### src/rtl/led_pattern_ctrl.sv
// led_pattern_ctrl: timebase prescaler plus mode state machine for the 4-LED bank.
// Patterns step on a prescaled tick; mode changes are accepted over a handshake
// and only take effect on a step boundary, so a pattern never changes mid-step.
//
// mode_valid / mode_ready handshake: a request transfers on a rising edge of
// sys_clk_50M where mode_valid and mode_ready are both high. After a transfer
// mode_ready stays low until the request has been applied on a step edge and
// one further cycle has passed. mode_valid seen while mode_ready is low is
// ignored (nothing is queued). The requester may drop mode_valid or change
// mode_sel at any time without a transfer occurring.
`timescale 1ns/1ps
module led_pattern_ctrl #(
   parameter logic [24:0] TICK_MAX     = 25'd24_999_999,
   parameter logic [2:0]  DEFAULT_MODE = 3'd1
) (
   input  logic       sys_clk_50M,
   input  logic       rst_n,
   input  logic [2:0] mode_sel,
   input  logic       mode_valid,
   output logic       mode_ready,
   input  logic [1:0] speed_sel,
   input  logic       pause,
   output logic       tick,
   output logic [2:0] cur_mode,
   output logic [3:0] led
);

   typedef enum logic [2:0] {
      MODE_OFF       = 3'd0,
      MODE_BLINK     = 3'd1,
      MODE_RUN_LEFT  = 3'd2,
      MODE_RUN_RIGHT = 3'd3,
      MODE_PINGPONG  = 3'd4
   } mode_e;

   localparam logic PP_LEFT  = 1'b0;
   localparam logic PP_RIGHT = 1'b1;

   // Codes 5-7 are legal requests but have no pattern of their own: they mean OFF.
   function automatic mode_e map_mode(input logic [2:0] code);
      if (code > 3'd4) return MODE_OFF;
      else             return mode_e'(code);
   endfunction

   // First visible LED state of each mode.
   function automatic logic [3:0] init_led(input mode_e m);
      case (m)
         MODE_OFF:       return 4'b0000;
         MODE_BLINK:     return 4'b1111;
         MODE_RUN_LEFT:  return 4'b0001;
         MODE_RUN_RIGHT: return 4'b1000;
         MODE_PINGPONG:  return 4'b0001;
         default:        return 4'b0000;
      endcase
   endfunction

   localparam mode_e      RST_MODE = map_mode(DEFAULT_MODE);
   localparam logic [3:0] RST_LED  = init_led(RST_MODE);

   logic [24:0] cnt_q, cnt_d;
   logic        tick_q, tick_d;
   logic        mode_ready_q, mode_ready_d;
   logic        pending_q, pending_d;
   mode_e       pend_mode_q, pend_mode_d;
   mode_e       cur_mode_q, cur_mode_d;
   logic [3:0]  led_q, led_d;
   logic        pp_dir_q, pp_dir_d;

   logic [24:0] limit;
   logic        step_en;
   logic        xfer;
   logic        apply;

   assign limit   = TICK_MAX >> speed_sel;
   assign step_en = (cnt_q == limit) && !pause;
   assign xfer    = mode_valid && mode_ready_q;
   assign apply   = step_en && pending_q;

   // Prescaler: count to the speed-dependent limit, clear on a step or when a
   // speed change leaves the count beyond the new limit; freeze while paused.
   always_comb begin
      cnt_d  = cnt_q;
      tick_d = step_en;
      if (!pause) begin
         if (step_en || (cnt_q > limit)) cnt_d = '0;
         else                            cnt_d = cnt_q + 25'd1;
      end
   end

   // Request capture: latch one mode request, release it when applied.
   always_comb begin
      pending_d    = pending_q;
      pend_mode_d  = pend_mode_q;
      if (apply) pending_d = 1'b0;
      if (xfer) begin
         pending_d   = 1'b1;
         pend_mode_d = map_mode(mode_sel);
      end
      // Ready comes back the cycle after pending has cleared.
      mode_ready_d = !xfer && !pending_q;
   end

   // Mode FSM next state: switch only when a pending request meets a step.
   always_comb begin
      cur_mode_d = cur_mode_q;
      if (apply) cur_mode_d = pend_mode_q;
   end

   // Mode FSM outputs: next LED pattern for the current mode on each step.
   always_comb begin
      led_d    = led_q;
      pp_dir_d = pp_dir_q;
      if (apply) begin
         led_d    = init_led(pend_mode_q);
         pp_dir_d = PP_LEFT;
      end else if (step_en) begin
         case (cur_mode_q)
            MODE_OFF:       led_d = 4'b0000;
            MODE_BLINK:     led_d = ~led_q;
            MODE_RUN_LEFT:  led_d = {led_q[2:0], led_q[3]};
            MODE_RUN_RIGHT: led_d = {led_q[0], led_q[3:1]};
            MODE_PINGPONG: begin
               // Bounce off either end before shifting.
               if (led_q == 4'b1000)      pp_dir_d = PP_RIGHT;
               else if (led_q == 4'b0001) pp_dir_d = PP_LEFT;
               led_d = (pp_dir_d == PP_LEFT) ? {led_q[2:0], 1'b0}
                                             : {1'b0, led_q[3:1]};
            end
            default:        led_d = 4'b0000;
         endcase
      end
   end

   // Mode FSM state register.
   always_ff @(posedge sys_clk_50M or negedge rst_n) begin
      if (!rst_n) cur_mode_q <= RST_MODE;
      else        cur_mode_q <= cur_mode_d;
   end

   // Datapath registers: prescaler, tick, handshake and LED pattern.
   always_ff @(posedge sys_clk_50M or negedge rst_n) begin
      if (!rst_n) begin
         cnt_q        <= '0;
         tick_q       <= 1'b0;
         mode_ready_q <= 1'b1;
         pending_q    <= 1'b0;
         pend_mode_q  <= MODE_OFF;
         led_q        <= RST_LED;
         pp_dir_q     <= PP_LEFT;
      end else begin
         cnt_q        <= cnt_d;
         tick_q       <= tick_d;
         mode_ready_q <= mode_ready_d;
         pending_q    <= pending_d;
         pend_mode_q  <= pend_mode_d;
         led_q        <= led_d;
         pp_dir_q     <= pp_dir_d;
      end
   end

   assign mode_ready = mode_ready_q;
   assign tick       = tick_q;
   assign cur_mode   = cur_mode_q;
   assign led        = led_q;

endmodule

### config.mk
export PLATFORM = asap7
export DESIGN_NAME = led_pattern_ctrl
export DESIGN_NICKNAME = d
export VERILOG_FILES = /design/src/rtl/led_pattern_ctrl.sv
export SDC_FILE = /design/constraint.sdc
export NUM_CORES = 1
export LEC_CHECK = 0
export BUFFER_PORTS_ARGS = -buffer_cell BUFx3_ASAP7_75t_R
export CORE_MARGIN = 1
export CORE_UTILIZATION = 61
export CORNER = TC
export CTS_CLUSTER_DIAMETER = 20
export DETAILED_ROUTE_END_ITERATION = 6
export PLACE_DENSITY = 0.91
export SYNTH_ARGS = -nofsm -noshare
export SYNTH_HDL_FRONTEND = slang
export SYNTH_SLANG_ARGS = --single-unit
### constraint.sdc
# times in ps, capacitances in fF
create_clock -name sys_clk_50M -period 470 [get_ports sys_clk_50M]
set_clock_uncertainty 5 [all_clocks]
set_input_delay 94 -clock sys_clk_50M [delete_from_list [all_inputs] [get_ports sys_clk_50M]]
set_output_delay 94 -clock sys_clk_50M [all_outputs]
set_load 5 [all_outputs]
==> results by group, run 1 <==
Outcome
  – Status: complete, no violations

Min path
  – Path type of the worst min-delay path: input pin to async pin

STA
  – Setup_tns: 0 ps
  – Final hold violations: 0
  – Period minus WS final: 431.5 ps
  – Slew Limit Headroom: 61.54%
  – Smallest hold slack: 46.92 ps
  – # setup viols final: 0
  – Fmax: 2318 MHz
  – Actual slew at the worst max-slew pin: 123.1 ps
  – Unrepaired setup endpoints after global routing: false
  – Max Slew Vio Count: 0
  – Period utilisation layout: 91.81%

Yosys
  – Register area share after synthesis: 37.31%
  – Synth top area cells: DFFASRHQNx1 (37%), AO21x1 (6.2%), AND3x1 (5.3%)
  – Share of the synthesized area in the top cell type: 37.31%
  – Yosys Warn Count: 1
  – Post-synthesis cell count: 306
  – Netlist cell types: 32
  – Syn Std Cell Area: 39.63 µm²
  – Yosys top cell by area: DFFASRHQNx1
  – Flops & latches, synth: 39
  – Syn_area_per_cell: 0.1295 µm²

Placed design
  – Hpwl dp: 528 µm
  – Placed instance area: 43.23 µm²
  – GPL Wtd Cong: 0.5897
  – Number of I/O port buffers: 17

Clock tree
  – Root buf cell: BUFx2
  – CTS buffer count: 5
  – H-tree depth: 2
  – Setup Fix Bufs, Post-CTS: 0
  – CTS tree: built
  – Maximum clock path buffer count: 2
  – Clock-pin slew on the worst setup and hold paths: 35 ps
  – Worst skew pair latency: 54 ps
  – CTS resizes: 0
  – Hold_buf cts: 0
  – Clock sink total: 39

Die
  – Die ar.: 101.2 µm²
  – Site row count: 29
  – Die height: 10.06 µm
  – Core area: 62.58 µm²
  – Ports: 18
  – Die W: 10.06 µm
  – Initial Util: 63.33%

Cells and area
  – Diode count: 0
  – Share of layout cells above drive strength 1: 25.00%
  – Area delta synth->final: 11.08%
  – Finished Cell Area: 44.02 µm²
  – Nets: 360
  – Commonest cells after routing, fill and taps aside: DFFASRHQNx1 (39), TIEHIx1 (39), INVx1 (32)

Global routing
  – GRT Total Usage: 8.820%
  – First-pass GRT wire length: 1157 µm
  – Grt total ovfl: 0
  – Largest net degree at the start of global routing: 40
  – Vias in the first global route: 2599

Detailed routing
  – Initial drt markers: 75
  – DR pass1 iterations: 4
  – DRC: 0
  – Antenna-violating nets left: 0
  – Final wirelength: 711 µm
  – Drt wl/cell: 1.734 µm
  – Vias/cell: 7.105
  – Via count: 2913

Pwr
  – Leakage: 33.66 nW
  – Total power: 0.2417 mW
  – Pwr/cell area: 5491 nW/µm²
  – Worst vdd ir: 1427 µV

Run
  – Maxcap violations: 0

Worst setup path
  – CP Class: flop to flop
  – CP Launch Type: flop
  – Critical path peak fanout: 6
  – Req. time, crit path: 504 ps
  – CP endpoint kind: flop
  – CP arrival: 465 ps
  – Setup slack, reg-to-reg: 39 ps
-- critical path, cell delays in order, from the launching register on --
cell	delay, ps
DFFASRHQNx1	85
OR5x1	52
OR5x1	64
OR5x1	68
OR5x1	67
OR3x1	39
XNOR2x1	13
AND2x2	21
-- cells by family (layout without fill, tap and decap cells) --
logic type / after synthesis / in the layout / synth area share [%]
AO/OA/AOI/OAI: 79 / 79 / 21.45
XOR/XNOR: 13 / 13 / 5.298
buffers and inverters: 54 / 62 / 7.763
adder cells (fa/ha/maj): 1 / 1 / 0.3311
AND/OR/NAND/NOR: 119 / 119 / 27.74
flip-flops: 39 / 39 / 37.31
other: 1 / 39 / 0.1104
-- cell type report --
type | count | area [µm²]
repair buffers | 22 | 1.925
clock buffers | 8 | 0.7873
multi-input cells | 212 | 21.72
well taps | 58 | 1.691
flip-flops and latches | 39 | 14.78
inverters | 32 | 1.400
fillers | 342 | 18.56
tie cells | 39 | 1.706
-- power by group --
group	leakage, nW	internal (mW)	switching, mW
sequential	5.98	0.0831	0.0177
combinational	26.8	0.0429	0.0399
clock	0.887	0.0271	0.0310
-- worst paths after layout --
kind / depth (start not counted) / start / endpoint
max reg2reg: 7 / cnt_q[6] / cnt_q[24]
max: 7 / cnt_q[6] / cnt_q[24]
min in group sys_clk_50M: 3 / mode_sel[1] / pend_mode_q[2]
min: 1 / rst_n / cnt_q[11]
max in group asynchronous: 1 / rst_n / mode_ready
min reg2reg: 1 / pend_mode_q[2] / pend_mode_q[2]
-- cell usage after synthesis (all sizes together) --
library cell and number:
DFFASRHQN 39, MAJ 1, INV 32, TIEHI 1, AO21 28, AOI221 1
AND5 2, OAI21 12, OA21 14, XNOR2 6, NOR3 1, NAND2 20
AND2 16, AOI21 7, OR2 6, AO32 4, AO33 1, NOR2 10
AND4 14, BUF 22, AND3 24, AO22 2, OA211 7, XOR2 7
OA31 1, AO221 2, OR5 6, OR3 15, OR4 5
-- flip-flops by register name (all words and copies together) (netlist names) --
name         flops
pending_q        1
tick             1
pp_dir_q         1
pend_mode_q      3
mode_ready       1
cur_mode         3
led              4
cnt_q           25
-- layer usage --
metal,vias up,wire length (µm),GRT usage (%)
M7,-,0,0
M6,0,0,0
M2,1573,236,18.71
M3,196,381,20.02
M4,23,73,1.906
M5,0,19,1.902
M1,1121,-,-
-- through the flow --
stage	setup WS (ps)	utilization (%)	instances
floorplan	62.17	-	344
global placement	53.94	69.08	402
detailed placement	48.50	69.08	402
global route	29.74	70.34	410
finish	38.51	70.34	410
CTS	39.47	70.34	410
No activity file was read; power rests on OpenSTA's default activity.
==> inputs of run 2 (changes only) <==
- CELL_PAD_IN_SITES_DETAIL_PLACEMENT: not set -> 0
- CELL_PAD_IN_SITES_GLOBAL_PLACEMENT: not set -> 1
- CORE_UTILIZATION: 61 -> 49
==> run 2 against run 1 <==
Compared with the run above:
- global-route usage is 1.8 points lower
- clock-buffer cell count stayed put
- worst setup slack better by 4.6 ps
- design area is 0.93% higher
- critical path depth stayed put
- clock power is 0.7% higher
- sequential cell count stayed put
- critical endpoint unchanged
- non-clock buffer count is 2 higher
==> results by group, run 2 (same netlist as run 1, synthesis figures left out) <==
Placed design
  – Hpwl dp: 510.3 µm
  – GPL Wtd Cong: 0.5594
  – Pre-CTS setup slack: 25.01 ps
  – Placed instance area: 43.64 µm²
  – Number of I/O port buffers: 17

Cells and area
  – Filler cells: 439
  – Biggest register: cnt_q
  – Area delta synth->final: 12.11%
  – Largest register FFs: 25
  – Share of layout cells above drive strength 1: 25.42%
  – Diode count: 0
  – Finished Cell Area: 44.43 µm²
  – Commonest cells after routing, fill and taps aside: DFFASRHQNx1 (39), TIEHIx1 (39), INVx1 (32)
  – Nets: 362

Global routing
  – Vias in the first global route: 2597
  – GRT Total Usage: 7.012%
  – First-pass GRT wire length: 1141 µm
  – Grt total ovfl: 0
  – Largest net degree at the start of global routing: 40

Die
  – Site row count: 33
  – Die height: 10.99 µm
  – Die ar.: 120.8 µm²
  – Initial Util: 49.62%
  – Die W: 10.99 µm
  – Ports: 18
  – Core area: 79.87 µm²

Clock tree
  – H-tree depth: 2
  – CTS resizes: 0
  – Worst skew pair latency: 54 ps
  – Setup Fix Bufs, Post-CTS: 0
  – Clock sink total: 39
  – Clock-pin slew on the worst setup and hold paths: 35 ps
  – Hold_buf cts: 0
  – CTS tree: built
  – CTS buffer count: 5
  – Maximum clock path buffer count: 2
  – Root buf cell: BUFx2

Worst setup path
  – Req. time, crit path: 503 ps
  – Critical path peak fanout: 6
  – CP arrival: 460 ps
  – CP Launch Type: flop
  – CP endpoint kind: flop
  – Worst R2R Start: cnt_q[0]
  – CP startpoint: cnt_q[0]
  – CP Class: flop to flop

Pwr
  – Total power: 0.2415 mW
  – Worst vdd ir: 1732 µV
  – Pwr/cell area: 5437 nW/µm²
  – Leakage: 34.04 nW

Detailed routing
  – Via count: 2868
  – Routed wl M4: 56 µm
  – Initial drt markers: 71
  – Drt wl/cell: 1.610 µm
  – DR pass1 iterations: 2
  – Vias/cell: 6.829
  – DRC: 0
  – Antenna-violating nets left: 0
  – M2 wire length: 260 µm
  – WL M3: 340 µm
  – Final wirelength: 676 µm

STA
  – Setup_tns: 0 ps
  – Final hold violations: 0
  – Period minus WS final: 426.9 ps
  – Slew Limit Headroom: 60.08%
  – Actual slew at the worst max-slew pin: 127.7 ps
  – Unrepaired setup endpoints after global routing: false
  – # setup viols final: 0
  – Fmax: 2342 MHz
  – Period utilisation layout: 90.83%
  – Max Slew Vio Count: 0
  – Setup ws final: 43.09 ps

Outcome
  – Status: complete, no violations

Run
  – Maxcap violations: 0

Min path
  – Path type of the worst min-delay path: input pin to async pin
run 2: cell count changes in the layout (fill, tap and decap cells not counted), sizes merged:
| cell | previous run | this run |
|---|---|---|
| BUF | 30 | 32 |
run 2: worst paths after layout:
kind,endpoint,slack (ps),cells past startpoint
worst max-delay path,cnt_q[24],43,7
worst min-delay path,cur_mode[1],45,1
worst max register to register,cnt_q[24],43,7
worst min register to register,pend_mode_q[2],66,1
max in group asynchronous,mode_ready,350,1
min in group sys_clk_50M,pend_mode_q[2],51,3
run 2: cell type report:
type	instances	area (µm²)	share of cell area, %
well taps	66	1.925	4.332
clock buffers	8	0.7873	1.772
repair buffers	24	2.100	4.726
inverters	32	1.400	3.151
tie cells	39	1.706	3.840
multi-input cells	212	21.72	48.90
flip-flops and latches	39	14.78	33.28
run 2: critical path, stage by stage (launching register included):
cell and delay, ps:
DFFASRHQNx1 84, OR3x1 53, OR5x1 58, OR5x1 65
OR5x1 67, OR3x1 40, XNOR2x1 14, AND2x2 22
run 2: per-stage QoR:
| step | util, % | hold WS, ps | cells |
|---|---|---|---|
| 5_1_grt | 55.62 | 44.29 | 420 |
| 3_5_place_dp | 54.64 | 68.25 | 412 |
| 6_report | 55.62 | 45.38 | 420 |
| 3_3_place_gp | 54.64 | 67.01 | 412 |
| 4_1_cts | 55.62 | 46.50 | 420 |
| 2_1_floorplan | - | 62.33 | 344 |
run 2: routing by layer:
metal	global-route usage, %	vias to the layer above	share of wire, %
M1	-	1125	-
M2	16.13	1582	38
M3	14.25	143	50
M4	1.652	18	8.3
M5	2.163	0	2.8
M6	0	0	0
M7	0	-	0
run 2: power by group:
part | internal, mW | switching (mW)
registers | 0.0831 | 0.0170
clock network | 0.0271 | 0.0314
logic | 0.0432 | 0.0398
==> inputs of run 3 (changes only) <==
- CORE_UTILIZATION: 49 -> 50
- CTS_BUF_LIST: not set -> BUFx4_ASAP7_75t_R BUFx8_ASAP7_75t_R
- PLACE_DENSITY: 0.91 -> 0.92
- REMOVE_ABC_BUFFERS: not set -> 1
==> run 3 against run 2 <==
Compared with the run above:
- total power up 1.1%
- fmax decreased by 0.55%
- worst setup slack got worse by 2.4 ps
- design area about the same
- cell count decreased by 0.48%
- sequential power is essentially flat
- register-to-register slack lost 2 ps
- wire length rose by 2.8%
- first-iteration DRC count up 11%
- clock-buffer cell count shrank 2
==> results by group, run 3 (same netlist as run 1, synthesis figures left out) <==
Outcome
  – Status: complete, no violations

Cells and area
  – Nets: 362
  – Biggest register: cnt_q
  – Largest register FFs: 25
  – Commonest cells after routing, fill and taps aside: DFFASRHQNx1 (39), TIEHIx1 (39), INVx1 (32)
  – Area delta synth->final: 12.03%
  – Diode count: 0
  – Filler cells: 423
  – Register area: 14.78 µm²
  – Multi-input logic area: 21.72 µm²
  – Post-Layout Cell Count: 418
  – Share of layout cells above drive strength 1: 25.42%

Clock tree
  – H-tree depth: 2
  – Setup Fix Bufs, Post-CTS: 0
  – Clock-pin slew on the worst setup and hold paths: 23 ps
  – CTS resizes: 0
  – Clock sink total: 39
  – Worst skew pair latency: 57 ps
  – Maximum clock path buffer count: 2
  – CTS buffer count: 5
  – Root buf cell: BUFx4
  – CTS tree: built
  – Hold_buf cts: 0

Min path
  – Path type of the worst min-delay path: input pin to async pin

Placed design
  – Number of I/O port buffers: 17
  – Cells after DPL: 410
  – GPL Wtd Cong: 0.5591
  – Hpwl dp: 509.7 µm

Global routing
  – M3 Track Usage GR: 14.36%
  – M2 Use GR: 18.08%
  – GRT Total Usage: 7.380%
  – First-pass GRT wire length: 1186 µm
  – Vias in the first global route: 2628
  – Grt total ovfl: 0
  – Largest net degree at the start of global routing: 40
  – Grt M4 use: 1.638%
  – GRT Max-Usage Layer: M2

Worst setup path
  – CP arrival: 465 ps
  – Max incr delay on CP: 78 ps
  – Worst path slowest cell: DFFASRHQNx1
  – Req. time, crit path: 506 ps
  – CP Launch Type: flop
  – Critical path peak fanout: 5
  – CP delay by family, top: simple AND/OR/NAND/NOR gates
  – Most used cell along the critical path: OR5x1
  – Worst path cell trace: OR3x1 > OR5x1 > OR5x1 > OR5x1 > OR3x1 > XNOR2x1 > AND2x2
  – CP endpoint kind: flop
  – WP buf/inv: 0
  – CP Class: flop to flop

Detailed routing
  – Drt wl/cell: 1.663 µm
  – Antenna-violating nets left: 0
  – DR pass1 iterations: 3
  – Vias/cell: 7.024
  – DRC: 0
  – Final wirelength: 695 µm
  – Initial drt markers: 79
  – Via count: 2936

STA
  – Unrepaired setup endpoints after global routing: false
  – Final hold violations: 0
  – Period minus WS final: 429.3 ps
  – Period utilisation layout: 91.33%
  – Actual slew at the worst max-slew pin: 136.8 ps
  – Slew Limit Headroom: 57.25%
  – # setup viols final: 0
  – Fmax: 2330 MHz
  – Setup_tns: 0 ps
  – Max Slew Vio Count: 0

Pwr
  – Pwr/cell area: 5502 nW/µm²
  – Leakage: 34.02 nW
  – Worst vdd ir: 1484 µV

Die
  – Die height: 10.90 µm
  – Site row count: 32
  – Core area: 76.52 µm²
  – Die ar.: 118.9 µm²
  – Die W: 10.90 µm
  – Ports: 18
  – Initial Util: 51.79%

Run
  – Maxcap violations: 0
==> run 3: worst paths after layout <==
path | from | end | slack, ps | cells after the start
setup / recovery | cnt_q[1] | cnt_q[24] | 41 | 7
hold / removal | rst_n | pend_mode_q[2] | 48 | 1
setup reg to reg | cnt_q[1] | cnt_q[24] | 41 | 7
hold reg to reg | pend_mode_q[2] | pend_mode_q[2] | 68 | 1
max in group asynchronous | rst_n | led[3] | 344 | 1
min in group sys_clk_50M | mode_sel[1] | pend_mode_q[2] | 53 | 3
==> run 3: metrics by stage <==
| stage | instance area [µm²] | power, mW | util (%) | hold WS [ps] | setup WS, ps |
|---|---|---|---|---|---|
| after floorplan | 39.61 | 0.1666 | - | 62.33 | 54.91 |
| after CTS | 44.40 | 0.2454 | 58.02 | 49.06 | 41.34 |
| after detailed placement | 43.58 | 0.1855 | 56.96 | 68.24 | 35.14 |
| after global routing | 44.40 | 0.2540 | 58.02 | 50.08 | 30.68 |
| after global placement | 43.58 | 0.1849 | 56.96 | 67.06 | 41.26 |
| final | 44.40 | 0.2443 | 58.02 | 48.31 | 40.73 |
==> run 3: metal layers <==
layer | up-vias | wire length, µm
M1 | 1126 | -
M2 | 1613 | 277
M3 | 180 | 338
M4 | 17 | 64
M5 | 0 | 14
M6 | 0 | 0
M7 | - | 0
==> run 3: power breakdown <==
part | switching (mW) | internal [mW] | leakage [nW]
registers | 0.0164 | 0.0834 | 5.98
clock network | 0.0326 | 0.0278 | 0.964
logic | 0.0402 | 0.0439 | 27.1
==> run 3: layout make-up <==
class,count,share of cell area (%)
Tap cell,64,4.204
Multi-Input combinational cell,212,48.93
Inverter,32,3.153
Sequential cell,39,33.30
Clock inverter,2,0.2956
Tie cell,39,3.842
Timing Repair Buffer,24,4.729
Clock buffer,6,1.544
==> run 3: worst reg2reg max path: cells and delay by family, from the launching register on <==
family / cells / stage delay (ps)
and+or+nand+nor: 6 / 318
xor gates and xnor gates: 1 / 13
DFF: 1 / 78
